===== src/rtl/float_stim_pkg.sv =====
// Shared types, encodings and the edge-case table for the float stimulus source.
// FLOAT_STIM_SPECIAL_EN widens the edge table with qNaN and the smallest denormal.
package float_stim_pkg;

  localparam logic [1:0] MODE_EDGE = 2'd0;
  localparam logic [1:0] MODE_RAND = 2'd1;
  localparam logic [1:0] MODE_MIX  = 2'd2;

  typedef enum logic [1:0] {ST_IDLE, ST_RUN, ST_DONE} state_t;

  // Galois tap mask for x^32+x^22+x^2+x+1, right-shifting form
  localparam logic [31:0] LFSR_POLY = 32'h8020_0003;

`ifdef FLOAT_STIM_SPECIAL_EN
  localparam int N_EDGE = 10;
`else
  localparam int N_EDGE = 8;
`endif

  // Built in 64 bits so a full 32-bit format never overflows the shifts
  function automatic logic [31:0] edge_value(input logic [3:0] idx, input int exp_w,
                                             input int man_w);
    logic [63:0] one, emax, mall, sgn, v;
    one  = 64'd1;
    emax = (one << exp_w) - one;
    mall = (one << man_w) - one;
    sgn  = one << (exp_w + man_w);
    case (idx)
      4'd0:    v = '0;
      4'd1:    v = sgn;
      4'd2:    v = (emax >> 1) << man_w;
      4'd3:    v = sgn | ((emax >> 1) << man_w);
      4'd4:    v = ((emax - one) << man_w) | mall;
      4'd5:    v = one << man_w;
      4'd6:    v = emax << man_w;
      4'd7:    v = sgn | (emax << man_w);
      4'd8:    v = (emax << man_w) | (one << (man_w - 1));
      4'd9:    v = one;
      default: v = '0;
    endcase
    return v[31:0];
  endfunction

endpackage


===== src/rtl/float_stim_lfsr.sv =====
// Per-lane 32-bit Galois LFSR; advances only when step is high.
module float_stim_lfsr
  import float_stim_pkg::*;
#(
  parameter logic [31:0] SEED = 32'h0000_0001
) (
  input  logic        clk,
  input  logic        rst,
  input  logic        step,
  output logic [31:0] state
);

  always_ff @(posedge clk) begin
    if (rst)       state <= SEED;
    else if (step) state <= {1'b0, state[31:1]} ^ (state[0] ? LFSR_POLY : 32'h0);
  end

endmodule


===== src/rtl/float_stimulus_gen.sv =====
// Multi-lane float operand source: edge sweep, random or mixed bursts over valid/ready.
// FLOAT_STIM_SPECIAL_EN adds NaN/denormal edge entries and removes the random exponent clamp.
module float_stimulus_gen
  import float_stim_pkg::*;
#(
  parameter int          EXP_W     = 8,
  parameter int          MAN_W     = 23,
  parameter int          CHANNELS  = 2,
  parameter int          START     = 0,
  parameter logic [31:0] LFSR_SEED = 32'hACE1_2468
) (
  input  logic                                  clk,
  input  logic                                  rst,
  input  logic                                  start,
  input  logic [1:0]                            mode,
  input  logic [15:0]                           count,
  output logic                                  num_valid,
  input  logic                                  num_ready,
  output logic [CHANNELS*(1+EXP_W+MAN_W)-1:0]   nums,
  output logic                                  busy,
  output logic                                  done
);

  localparam int W = 1 + EXP_W + MAN_W;

  state_t      state_q, state_d;
  logic [1:0]  mode_q, mode_sel;
  logic [15:0] count_q, beat_q;
  logic        go, accept, last, load, odd, use_rand;

  // num_valid is high for the whole RUN state, so acceptance only needs ready
  assign go       = (state_q == ST_IDLE) && start && (count != 16'd0);
  assign accept   = (state_q == ST_RUN) && num_ready;
  assign last     = (beat_q == count_q - 16'd1);
  assign load     = go || (accept && !last);
  assign mode_sel = go ? mode : mode_q;
  assign odd      = go ? 1'b0 : ~beat_q[0];
  assign use_rand = (mode_sel == MODE_RAND) || ((mode_sel == MODE_MIX) && odd);

  always_ff @(posedge clk) begin
    if (rst) state_q <= ST_IDLE;
    else     state_q <= state_d;
  end

  always_comb begin
    state_d = state_q;
    case (state_q)
      ST_IDLE: if (start) state_d = (count == 16'd0) ? ST_DONE : ST_RUN;
      ST_RUN:  if (accept && last) state_d = ST_DONE;
      ST_DONE: state_d = ST_IDLE;
      default: state_d = ST_IDLE;
    endcase
  end

  always_comb begin
    num_valid = (state_q == ST_RUN);
    busy      = (state_q == ST_RUN);
    done      = (state_q == ST_DONE);
  end

  always_ff @(posedge clk) begin
    if (rst) begin
      mode_q  <= MODE_EDGE;
      count_q <= '0;
      beat_q  <= '0;
    end else if (go) begin
      mode_q  <= mode;
      count_q <= count;
      beat_q  <= '0;
    end else if (accept) begin
      beat_q  <= beat_q + 16'd1;
    end
  end

  for (genvar c = 0; c < CHANNELS; c++) begin : g_lane
    localparam logic [3:0] IDX0 = 4'((START + c) % N_EDGE);
    logic [3:0]   idx_q;
    logic [31:0]  lfsr_s, ev;
    logic [W-1:0] rv, lane_q;

    float_stim_lfsr #(.SEED(LFSR_SEED ^ 32'(c + 1))) u_lfsr (
      .clk  (clk),
      .rst  (rst),
      .step (load && use_rand),
      .state(lfsr_s)
    );

    assign ev = edge_value(idx_q, EXP_W, MAN_W);

    always_comb begin
      rv = lfsr_s[W-1:0];
`ifndef FLOAT_STIM_SPECIAL_EN
      // all-ones exponent minus one is just clearing its LSB
      if (&rv[W-2 -: EXP_W]) rv[MAN_W] = 1'b0;
`endif
    end

    always_ff @(posedge clk) begin
      if (rst) begin
        idx_q  <= IDX0;
        lane_q <= '0;
      end else if (load) begin
        if (use_rand) begin
          lane_q <= rv;
        end else begin
          lane_q <= ev[W-1:0];
          idx_q  <= (idx_q == 4'(N_EDGE - 1)) ? 4'd0 : idx_q + 4'd1;
        end
      end
    end

    assign nums[c*W +: W] = lane_q;
  end

endmodule

===== config.mk =====
export PLATFORM = ihp-sg13g2
export DESIGN_NAME = float_stimulus_gen
export DESIGN_NICKNAME = d
export VERILOG_FILES = /design/src/rtl/float_stim_pkg.sv /design/src/rtl/float_stim_lfsr.sv /design/src/rtl/float_stimulus_gen.sv
export SDC_FILE = /design/constraint.sdc
export NUM_CORES = 1
export LEC_CHECK = 0
export ABC_AREA = 1
export BUFFER_PORTS_ARGS = -buffer_cell sg13g2_buf_2
export CORE_MARGIN = 17
export CORE_UTILIZATION = 58
export DETAILED_ROUTE_END_ITERATION = 16
export GPL_TIMING_DRIVEN = 0
export PLACE_DENSITY = 0.92
export SLEW_MARGIN = 20
export SYNTH_ARGS = -nofsm -noshare
export SYNTH_HDL_FRONTEND = slang
export SYNTH_SLANG_ARGS = --single-unit

===== constraint.sdc =====
create_clock -name clk -period 3.7 [get_ports clk]
set_input_delay 0.74 -clock clk [delete_from_list [all_inputs] [get_ports clk]]
set_output_delay 0.74 -clock clk [all_outputs]
set_load 0.05 [all_outputs]

==> flow_summary.toml, run 1 <==
[power]
power_frac_comb_pct = 10.7
p_clk_share_pct = 35.3
cellPowerDensity_nw_per_um2 = 281.3
leakagePower_uw = 0.5573
internal-power_uw = 4367
p_switching_uw = 1125
fin_total_pwr_uw = 5492
peakVddDrop_mv = 3.574
switching_share_pct = 20.48
pwr-share-seq_pct = 54.0

[yosys]
seq_area_frac_synth_pct = 58.98
ys_ff_latch = 186
syn_inst = 916
syn-cell-area_um2 = 15450
yosys_warnings = 1
ys_types = 31
synth_area_leaders = "dfrbpq_1 (59%), a21oi_1 (9.9%), nand2_1 (7.6%)"
synth_top_area_share_pct = 58.98
synth_top_area_cell = "dfrbpq_1"
syn_area_per_cell_um2 = 16.87

[clocking]
ctsHoldBuffers = 0
h-tree-depth = 5
cts.clk_slew.worst_paths_ns = 0.03
post-cts-setup-buffers = 0
post_cts_resize_count = 0
numClockSinks = 186
cts_buffers = 49
cts_buffer_depth = 3
cts-root-buf = "buf_8"
clkLatencyLatePin_ns = 0.38
cts_tree = "done"

[die]
initial_utilization_pct = 59.81
rows = 42
die_y_um = 197.2
ioPinCount = 89
fp.dieW_um = 197.2
coreArea_um2 = 25830
taps = 0
die_area_um2 = 38900

[route]
via_per_inst = 6.137
vias = 7966
post_drt_wl_per_cell_um = 27.03
drtIter0Drc = 736
drt_pass1_iterations = 5
drtAntennaViolNets = 0
drc = 0
wirelength_mm = 35.08

[finish]
mostFrequentLayoutCells = "dfrbpq_1 (186), tiehi (186), a21oi_1 (169), nand2_1 (161), buf_2 (108)"
syn_to_final_growth_pct = 26.34
drive_gt1_share_pct = 15.56
fin_nets = 1316
n_antenna_cell = 0

[worst_setup_path]
arrival_ns = 3.45
critical_path_required_ns = 3.94
end_kind = "register"
cp-start-kind = "register"
crit_fanout = 8
r2r_cells = 26
crit_type = "reg -> reg"

[global_route]
grt_usage_pct = 12.04
grt_use_metal4_pct = 1.820
grt_pass1_wl_mm = 53.88
antenna_found_initial = 0
grt_max_degree = 17
grt_pass1_vias = 7690
gr-usage-metal3_pct = 16.34
grt_overflow = 0
grt_util_metal2_pct = 32.03
grt.busiest_layer = "Metal2"

[timing]
tightest_slew_ns = 0.2615
drv_slew = 0
hold_violations = 0
drv_fanout = 1
fmax_ghz = 0.3116
min_period_over_period_pct = 86.75
fin_ws_ns = 0.4904
setup_violations = 0
fin_skew_ns = 0.01410
min_period_ns = 3.210
rsz0062_at_grt = "no"
relSlewSlack_pct = 89.57
fin_tns_setup_ns = 0

[status]
violations = "fanout limit"
status = "finished with violations"

[placement]
gp_congestion = 0.5047
place_ws_ns = 0.5027
io_buffers = 88
dp_hpwl_mm = 24.58

[worst_hold_path]
hold_path.class = "reg -> reg"
holdPathStages = 2

[flow_run]
maxCapViolations = 0
-- power groups by stage --
stage / clock network [µW] / logic (µW) / registers (µW)
global placement: 0 / 507 / 2970
global route: 2010 / 639 / 2970
finish: 1940 / 589 / 2970
floorplan: 0 / 312 / 3030
detailed placement: 0 / 557 / 2980
CTS: 1930 / 576 / 2960
-- critical path: stages (launching register included) --
cell,delay (ns)
dfrbpq_1,0.21
nor2_2,0.10
nand3_1,0.18
nor3_2,0.15
nand3_1,0.11
buf_4,0.12
nor3_2,0.13
nand3_1,0.21
nor2_2,0.11
nand2_2,0.08
a21oi_2,0.07
nand2_1,0.07
nand2_1,0.04
nand3_1,0.15
nand2_2,0.06
nand2_2,0.06
buf_8,0.09
inv_2,0.03
nor2_1,0.05
buf_2,0.13
inv_4,0.07
buf_8,0.08
buf_1,0.22
buf_8,0.15
buf_1,0.18
nand2_1,0.12
a21oi_1,0.11
-- per-stage QoR --
stage | hold slack, ns | cells | utilization (%) | area (µm²)
after detailed placement | 0.2962 | 1242 | 69.59 | 17980
after CTS | 0.3042 | 1297 | 75.54 | 19510
after global placement | 0.2854 | 1189 | 68.10 | 17590
final | 0.3082 | 1298 | 75.57 | 19520
after global routing | 0.3239 | 1298 | 75.57 | 19520
after floorplan | 0.2730 | 1101 | - | 16790
-- logic make-up (layout without fill, tap and decap cells) --
group                     Yosys count  after routing  share of synthesized area, %
and+or+nand+nor                   318            318                         16.83
buffers and inverters             138            335                         6.811
other                               1            186                       0.04697
DFF                               186            186                         58.98
xor gates and xnor gates           19             19                         1.785
AOI/OAI and AO/OA                 254            254                         15.55
-- final cells by class --
class / count / area (µm²)
Sequential cell: 186 / 9112
Fill cell: 944 / 6312
Multi-Input combinational cell: 591 / 5280
Clock buffer: 49 / 1504
Tie cell: 186 / 1350
Timing Repair Buffer: 142 / 1190
Buffer: 56 / 589.7
Inverter: 82 / 462.7
Clock inverter: 6 / 32.66
-- routing by layer --
metal	vias to the layer above	wire, µm
Metal5	-	19
Metal4	8	3643
Metal3	538	13700
Metal2	3634	17720
Metal1	3786	-
-- synthesized netlist by cell type, drive strengths merged --
cell	count
nand2b	8
nand3b	2
and2	4
nand4	6
buf	56
a22oi	39
nor3	21
nand3	41
a221oi	3
nand2	177
nor2	51
o21ai	40
nor4	5
dfrbpq	186
a21oi	170
nor2b	3
xor2	4
tiehi	1
inv	82
xnor2	15
a21o	2
-- state kept, by name (all words and copies together), names as in the netlist --
| signal | count |
|---|---|
| beat_q | 16 |
| state_q | 2 |
| g_lane.ev | 14 |
| g_lane.idx_q | 8 |
| g_lane.u_lfsr.state | 64 |
| mode_q | 2 |
| g_lane.lane_q | 64 |
| count_q | 16 |
-- path summary, 6_finish.rpt --
kind / from / end / slack (ns)
max: count_q[1] / g_lane[0].u_lfsr.state[7] / 0.49
min: g_lane[1].u_lfsr.state[15] / g_lane[1].u_lfsr.state[15] / 0.31
max reg2reg: count_q[1] / g_lane[0].u_lfsr.state[7] / 0.49
min reg2reg: g_lane[1].u_lfsr.state[15] / g_lane[1].u_lfsr.state[15] / 0.31
Power figures use the tool's default switching activity.
==> inputs of run 2 (changes only) <==
--- a/config.mk
+++ b/config.mk
@@ -5,13 +5,12 @@
 export SDC_FILE = /design/constraint.sdc
 export NUM_CORES = 1
 export LEC_CHECK = 0
-export ABC_AREA = 1
 export BUFFER_PORTS_ARGS = -buffer_cell sg13g2_buf_2
 export CORE_MARGIN = 17
-export CORE_UTILIZATION = 58
+export CORE_UTILIZATION = 64
 export DETAILED_ROUTE_END_ITERATION = 16
 export GPL_TIMING_DRIVEN = 0
-export PLACE_DENSITY = 0.92
+export PLACE_DENSITY = 0.95
 export SLEW_MARGIN = 20
 export SYNTH_ARGS = -nofsm -noshare
 export SYNTH_HDL_FRONTEND = slang
==> run 2 against run 1 <==
Against the previous run:
- the flow still finishes with violations (fanout limit)
- worst setup slack improved by 0.11 ns
- synthesized area increased by 15%
- synthesized cell count increased by 18%
- sequential share of layout area shrank 5.1 points
- cell count grew 14%
- clock power hardly changed
- total power up 0.46%
- routed wire length up 18%
- core utilization up 5.7 points
- global-route usage is 1.9 points higher
- largest power group unchanged
==> flow_summary.toml, run 2 <==
[status]
status = "finished with violations"
violations = "fanout limit"

[global_route]
grt_pass1_vias = 9144
grt_overflow = 0
grt_usage_pct = 13.95
antenna_found_initial = 0
grt_pass1_wl_mm = 64.24
grt_max_degree = 17

[worst_setup_path]
critical_path_required_ns = 3.94
cpMaxStageDelayCell = "buf_1"
cp-start-kind = "primary input"
end_kind = "register"
path_cells = "buf_2, nor4_1, nand4_1, buf_1, and3_1, a21oi_1, buf_1, inv_1, a221oi_1, buf_2, buf_16, buf_1, buf_8, buf_1, nand2_1, a21oi_1"
slowest_delay_ns = 0.34
crit_type = "in -> reg"
arrival_ns = 3.34
critPathMostFrequentCell = "buf_1"
crit_fanout = 8

[clocking]
post-cts-setup-buffers = 0
cts_tree = "done"
post_cts_resize_count = 0
cts_buffer_depth = 3
h-tree-depth = 5
ctsHoldBuffers = 0
numClockSinks = 186
cts-root-buf = "buf_8"
cts.clk_slew.worst_paths_ns = 0.03
clkLatencyLatePin_ns = 0.38
cts_buffers = 49

[placement]
io_buffers = 87
dp_cells = 1429
placement.cell_area_um2 = 20400
place_ws_ns = 0.3899
dp_hpwl_mm = 27.86
gp_congestion = 0.4958

[route]
post_drt_wl_per_cell_um = 27.99
vias = 9399
wl_metal4_mm = 4.746
drc = 0
drt_pass1_iterations = 5
via_per_inst = 6.329
wirelength_mm = 41.57
wl_metal2_mm = 21.08
drtIter0Drc = 1004
drtAntennaViolNets = 0
dr_wl_metal3_mm = 15.66

[die]
die_y_um = 200.5
fp.dieW_um = 200.5
taps = 0
die_area_um2 = 40200
coreArea_um2 = 26990
rows = 43
initial_utilization_pct = 65.72
ioPinCount = 89

[yosys]
seq_area_frac_synth_pct = 51.36
ys_types = 37
synth_top_area_share_pct = 51.36
synth_area_leaders = "dfrbpq_1 (51%), a21oi_1 (9.4%), nand2_1 (7.6%)"
yosys_warnings = 1
syn_inst = 1085
ys_ff_latch = 186
syn_area_per_cell_um2 = 16.35
synth_top_area_cell = "dfrbpq_1"
syn-cell-area_um2 = 17740
synth_commonest_cells = "dfrbpq_1 (186), nand2_1 (186), a21oi_1 (183)"
ys.flop_type = "dfrbpq_1"

[finish]
final_area_um2 = 21940
finalNonFillerCells = 1485
mostFrequentLayoutCells = "nand2_1 (186), dfrbpq_1 (186), tiehi (186), a21oi_1 (183), buf_1 (126)"
n_antenna_cell = 0
drive_gt1_share_pct = 12.66
syn_to_final_growth_pct = 23.67
fin_nets = 1503
biggestRegsByFlops = "g_lane.lane_q x64, g_lane.u_lfsr.state x64"

[power]
peakVddDrop_mv = 6.372
leakagePower_uw = 0.4890
switching_share_pct = 20.40
cellPowerDensity_nw_per_um2 = 251.5
pwr-share-seq_pct = 52.7
internal-power_uw = 4391
power_frac_comb_pct = 12.0
p_switching_uw = 1125
p_clk_share_pct = 35.3

[timing]
fmax_ghz = 0.3229
drv_slew = 0
relSlewSlack_pct = 82.74
fin_skew_ns = 0.01641
hold_violations = 0
min_period_over_period_pct = 83.70
hold_ws_ns = 0.2907
fin_tns_setup_ns = 0
rsz0062_at_grt = "no"
min_period_ns = 3.097
fin_ws_ns = 0.6029
drv_fanout = 1
tightest_slew_ns = 0.4328
setup_violations = 0

[worst_hold_path]
hold_path.class = "reg -> reg"

[flow_run]
maxCapViolations = 0
## run 2: area by class of cell
type | count | area, µm²
tie cells | 186 | 1350
clock buffers | 49 | 1504
clock inverters | 6 | 32.66
multi-input cells | 781 | 7341
plain buffers | 97 | 1172
inverters | 20 | 108.9
flip-flops and latches | 186 | 9112
repair buffers | 160 | 1319
fillers | 950 | 5055
## run 2: cells by family after synthesis
family                 count (synthesis)  synth area share [%]
AO/OA/AOI/OAI                        213                 11.30
XOR/XNOR                              39                 3.191
buffers and inverters                117                 7.220
AND/OR/NAND/NOR                      509                 24.72
multiplexers                          20                 2.168
other                                  1               0.04091
flip-flops                           186                 51.36
## run 2: through the flow
stage          total power, µW  util (%)
6_report                  5517     81.27
3_5_place_dp              3546     75.55
2_1_floorplan             3356         -
3_3_place_gp              3490     73.62
4_1_cts                   5497     81.25
5_1_grt                   5660     81.27
## run 2: worst max-delay path, delay by kind of cell
kind | cells | cell delay [ns]
simple gates | 4 | 0.65
compound gates | 3 | 0.38
buf+inv | 9 | 1.56
## run 2: power groups by stage
stage	Clock [µW]	Sequential (µW)	Combinational (µW)
floorplan	0	2970	384
global placement	0	2920	570
detailed placement	0	2930	620
CTS	1940	2910	645
global route	2030	2920	712
finish	1950	2910	661
## run 2: worst paths after layout
| kind | to | start | slack (ns) | cells past startpoint |
|---|---|---|---|---|
| min | g_lane[0].lane_q[21] | g_lane[0].lane_q[21] | 0.29 | 2 |
| max | g_lane[1].u_lfsr.state[30] | count[10] | 0.60 | 16 |
| min reg2reg | g_lane[0].lane_q[21] | g_lane[0].lane_q[21] | 0.29 | 2 |
| max reg2reg | g_lane[1].u_lfsr.state[30] | count_q[0] | 0.96 | 15 |
## run 2: layer usage
| layer | up-vias | part of all wire, % | track usage (%) |
|---|---|---|---|
| Metal5 | - | 0.18 | 0 |
| Metal4 | 13 | 11 | 2.052 |
| Metal3 | 714 | 38 | 18.62 |
| Metal2 | 4261 | 51 | 37.45 |
| Metal1 | 4411 | - | - |
==> inputs of run 3 (changes only) <==
--- a/config.mk
+++ b/config.mk
@@ -5,12 +5,13 @@
 export SDC_FILE = /design/constraint.sdc
 export NUM_CORES = 1
 export LEC_CHECK = 0
+export ABC_AREA = 1
 export BUFFER_PORTS_ARGS = -buffer_cell sg13g2_buf_2
 export CORE_MARGIN = 17
-export CORE_UTILIZATION = 64
+export CORE_UTILIZATION = 53
 export DETAILED_ROUTE_END_ITERATION = 16
 export GPL_TIMING_DRIVEN = 0
-export PLACE_DENSITY = 0.95
+export PLACE_DENSITY = 0.89
 export SLEW_MARGIN = 20
 export SYNTH_ARGS = -nofsm -noshare
 export SYNTH_HDL_FRONTEND = slang
==> constraint.sdc (replaced) <==
create_clock -name clk -period 2.6 [get_ports clk]
set_input_delay 0.52 -clock clk [delete_from_list [all_inputs] [get_ports clk]]
set_output_delay 0.52 -clock clk [all_outputs]
set_load 0.05 [all_outputs]
==> run 3 against run 2 <==
Against the previous run:
- the run ends with fanout limit, setup timing unresolved
- worst setup slack worse by 0.78 ns
- cell count decreased by 9.8%
- first-iteration DRC count decreased by 3.4%
- largest power group unchanged
- highest routed layer unchanged
- via count fell by 5.6%
- non-clock buffer count shrank 17
- clock power rose by 45%
==> flow_summary.toml, run 3 (synthesis gave the netlist of run 1 again) <==
[clocking]
cts.clk_slew.worst_paths_ns = 0.04
numClockSinks = 186
h-tree-depth = 5
ctsHoldBuffers = 0
cts_tree = "done"
cts_buffer_depth = 3
cts_buffers = 49
cts-root-buf = "buf_8"
clkLatencyLatePin_ns = 0.39

[die]
die_y_um = 204.7
initial_utilization_pct = 54.52
coreArea_um2 = 28340
rows = 44
die_area_um2 = 41920
taps = 0
ioPinCount = 89
fp.dieW_um = 204.7

[finish]
biggestRegsByFlops = "g_lane.lane_q x64, g_lane.u_lfsr.state x64"
syn_to_final_growth_pct = 39.04
fillerInstances = 994
drive_gt1_share_pct = 27.24
fin_nets = 1358
final_common_cell = "tiehi"
mostFrequentLayoutCells = "tiehi (186), dfrbpq_1 (184), a21oi_1 (114), nand2_1 (111), buf_2 (105)"
finalNonFillerCells = 1340
n_antenna_cell = 0

[route]
drt_pass1_iterations = 5
wirelength_mm = 44.72
drc = 0
vias = 8875
drtIter0Drc = 970
post_drt_wl_per_cell_um = 33.38
via_per_inst = 6.623
drtAntennaViolNets = 0

[worst_hold_path]
holdPathStages = 1
hold_path.class = "reg -> reg"

[placement]
gp_congestion = 0.5069
dp_cells = 1241
io_buffers = 88
dp_hpwl_mm = 24.06

[timing]
fin_tns_setup_ns = -4.863
fin_skew_ns = 0.01702
hold_violations = 0
rsz0062_at_grt = "yes"
setup_violations = 122
tightest_slew_ns = 0.3281
fin_ws_ns = -0.1745
relSlewSlack_pct = 86.91
drv_fanout = 1
drv_slew = 0
min_period_ns = 2.775
min_period_over_period_pct = 106.7
fmax_ghz = 0.3604

[global_route]
grt_max_degree = 17
antenna_found_initial = 0
grt_pass1_vias = 7672
grt_overflow = 0
grt_pass1_wl_mm = 52.80
grt_usage_pct = 10.89

[worst_setup_path]
cp_num_buf_inv = 8
critPathMostFrequentCell = "nand2_2"
end_kind = "register"
path_delay_family = "simple AND/OR/NAND/NOR gates"
arrival_ns = 3.02
critical_path_required_ns = 2.84
path_depth = 29
cp-start-kind = "register"
r2r_cells = 29
slowest_delay_ns = 0.20
cpMaxStageDelayCell = "dfrbpq_1"
crit_fanout = 8
crit_type = "reg -> reg"

[power]
leakagePower_uw = 0.6418
cellPowerDensity_nw_per_um2 = 384.2
peakVddDrop_mv = 5.902

[status]
status = "finished with violations"
violations = "fanout limit, setup timing"

[flow_run]
maxCapViolations = 0
==> run 3: changes by cell type in the layout (fill, tap and decap cells not counted), sizes merged, moves of 15 or more <==
| cell | before | now |
|---|---|---|
| a21oi | 185 | 170 |
| a22oi | 4 | 39 |
| buf | 306 | 289 |
| inv | 26 | 88 |
| mux2 | 19 | 0 |
| nand2b | 69 | 8 |
| o21ai | 12 | 40 |
| or2 | 55 | 0 |
| xor2 | 20 | 4 |
==> run 3: timing repair <==
| item | CTS | global route |
|---|---|---|
| cloned | 0 | 0 |
| gates resized for setup | 38 | 219 |
| hold endpoints to repair | 0 | 0 |
| pin swaps | 8 | 50 |
| setup buffers | 18 | 30 |
| endpoints found under the setup margin | 144 | 152 |
==> run 3: stage by stage <==
| step | util (%) | instance area (µm²) | power [µW] | hold slack [ns] | worst slack, ns |
|---|---|---|---|---|---|
| final | 75.81 | 21480 | 8253 | 0.3051 | -0.1745 |
| after floorplan | - | 16790 | 4761 | 0.2730 | 0.4438 |
| after global routing | 75.81 | 21480 | 8433 | 0.3182 | -0.3776 |
| after CTS | 69.72 | 19760 | 7773 | 0.3012 | 0.005643 |
| after global placement | 62.07 | 17590 | 4957 | 0.2841 | 0.03986 |
| after detailed placement | 63.41 | 17970 | 5031 | 0.2857 | -0.4905 |
==> run 3: power by group <==
group	total [µW]	internal (µW)	switching [µW]
clock network	2820	1840	979
registers	4240	4120	122
logic	1200	488	712
==> run 3: final timing paths <==
check / startpoint / end / slack, ns
max: count_q[2] / g_lane[1].ev[0] / -0.17
min: state_q[1] / state_q[1] / 0.31
max reg2reg: count_q[2] / g_lane[1].ev[0] / -0.17
min reg2reg: state_q[1] / state_q[1] / 0.31
==> run 3: final cells by class <==
class                   instances  area (µm²)  share of cell area (%)
flip-flops and latches        186        9116                   42.43
multi-input cells             591        5822                   27.10
repair buffers                184        2268                   10.56
clock buffers                  49        1504                   7.001
tie cells                     186        1350                   6.283
plain buffers                  56       898.1                   4.180
inverters                      82       493.5                   2.297
clock inverters                 6       32.66                  0.1520
==> run 3: per-layer routing <==
metal	GRT usage (%)	wire length, µm	vias to the layer above	share of wire, %
Metal2	28.67	22030	4123	49
Metal1	-	-	3890	-
Metal3	15.42	15850	830	35
Metal5	0	118	-	0.26
Metal4	1.068	6718	32	15
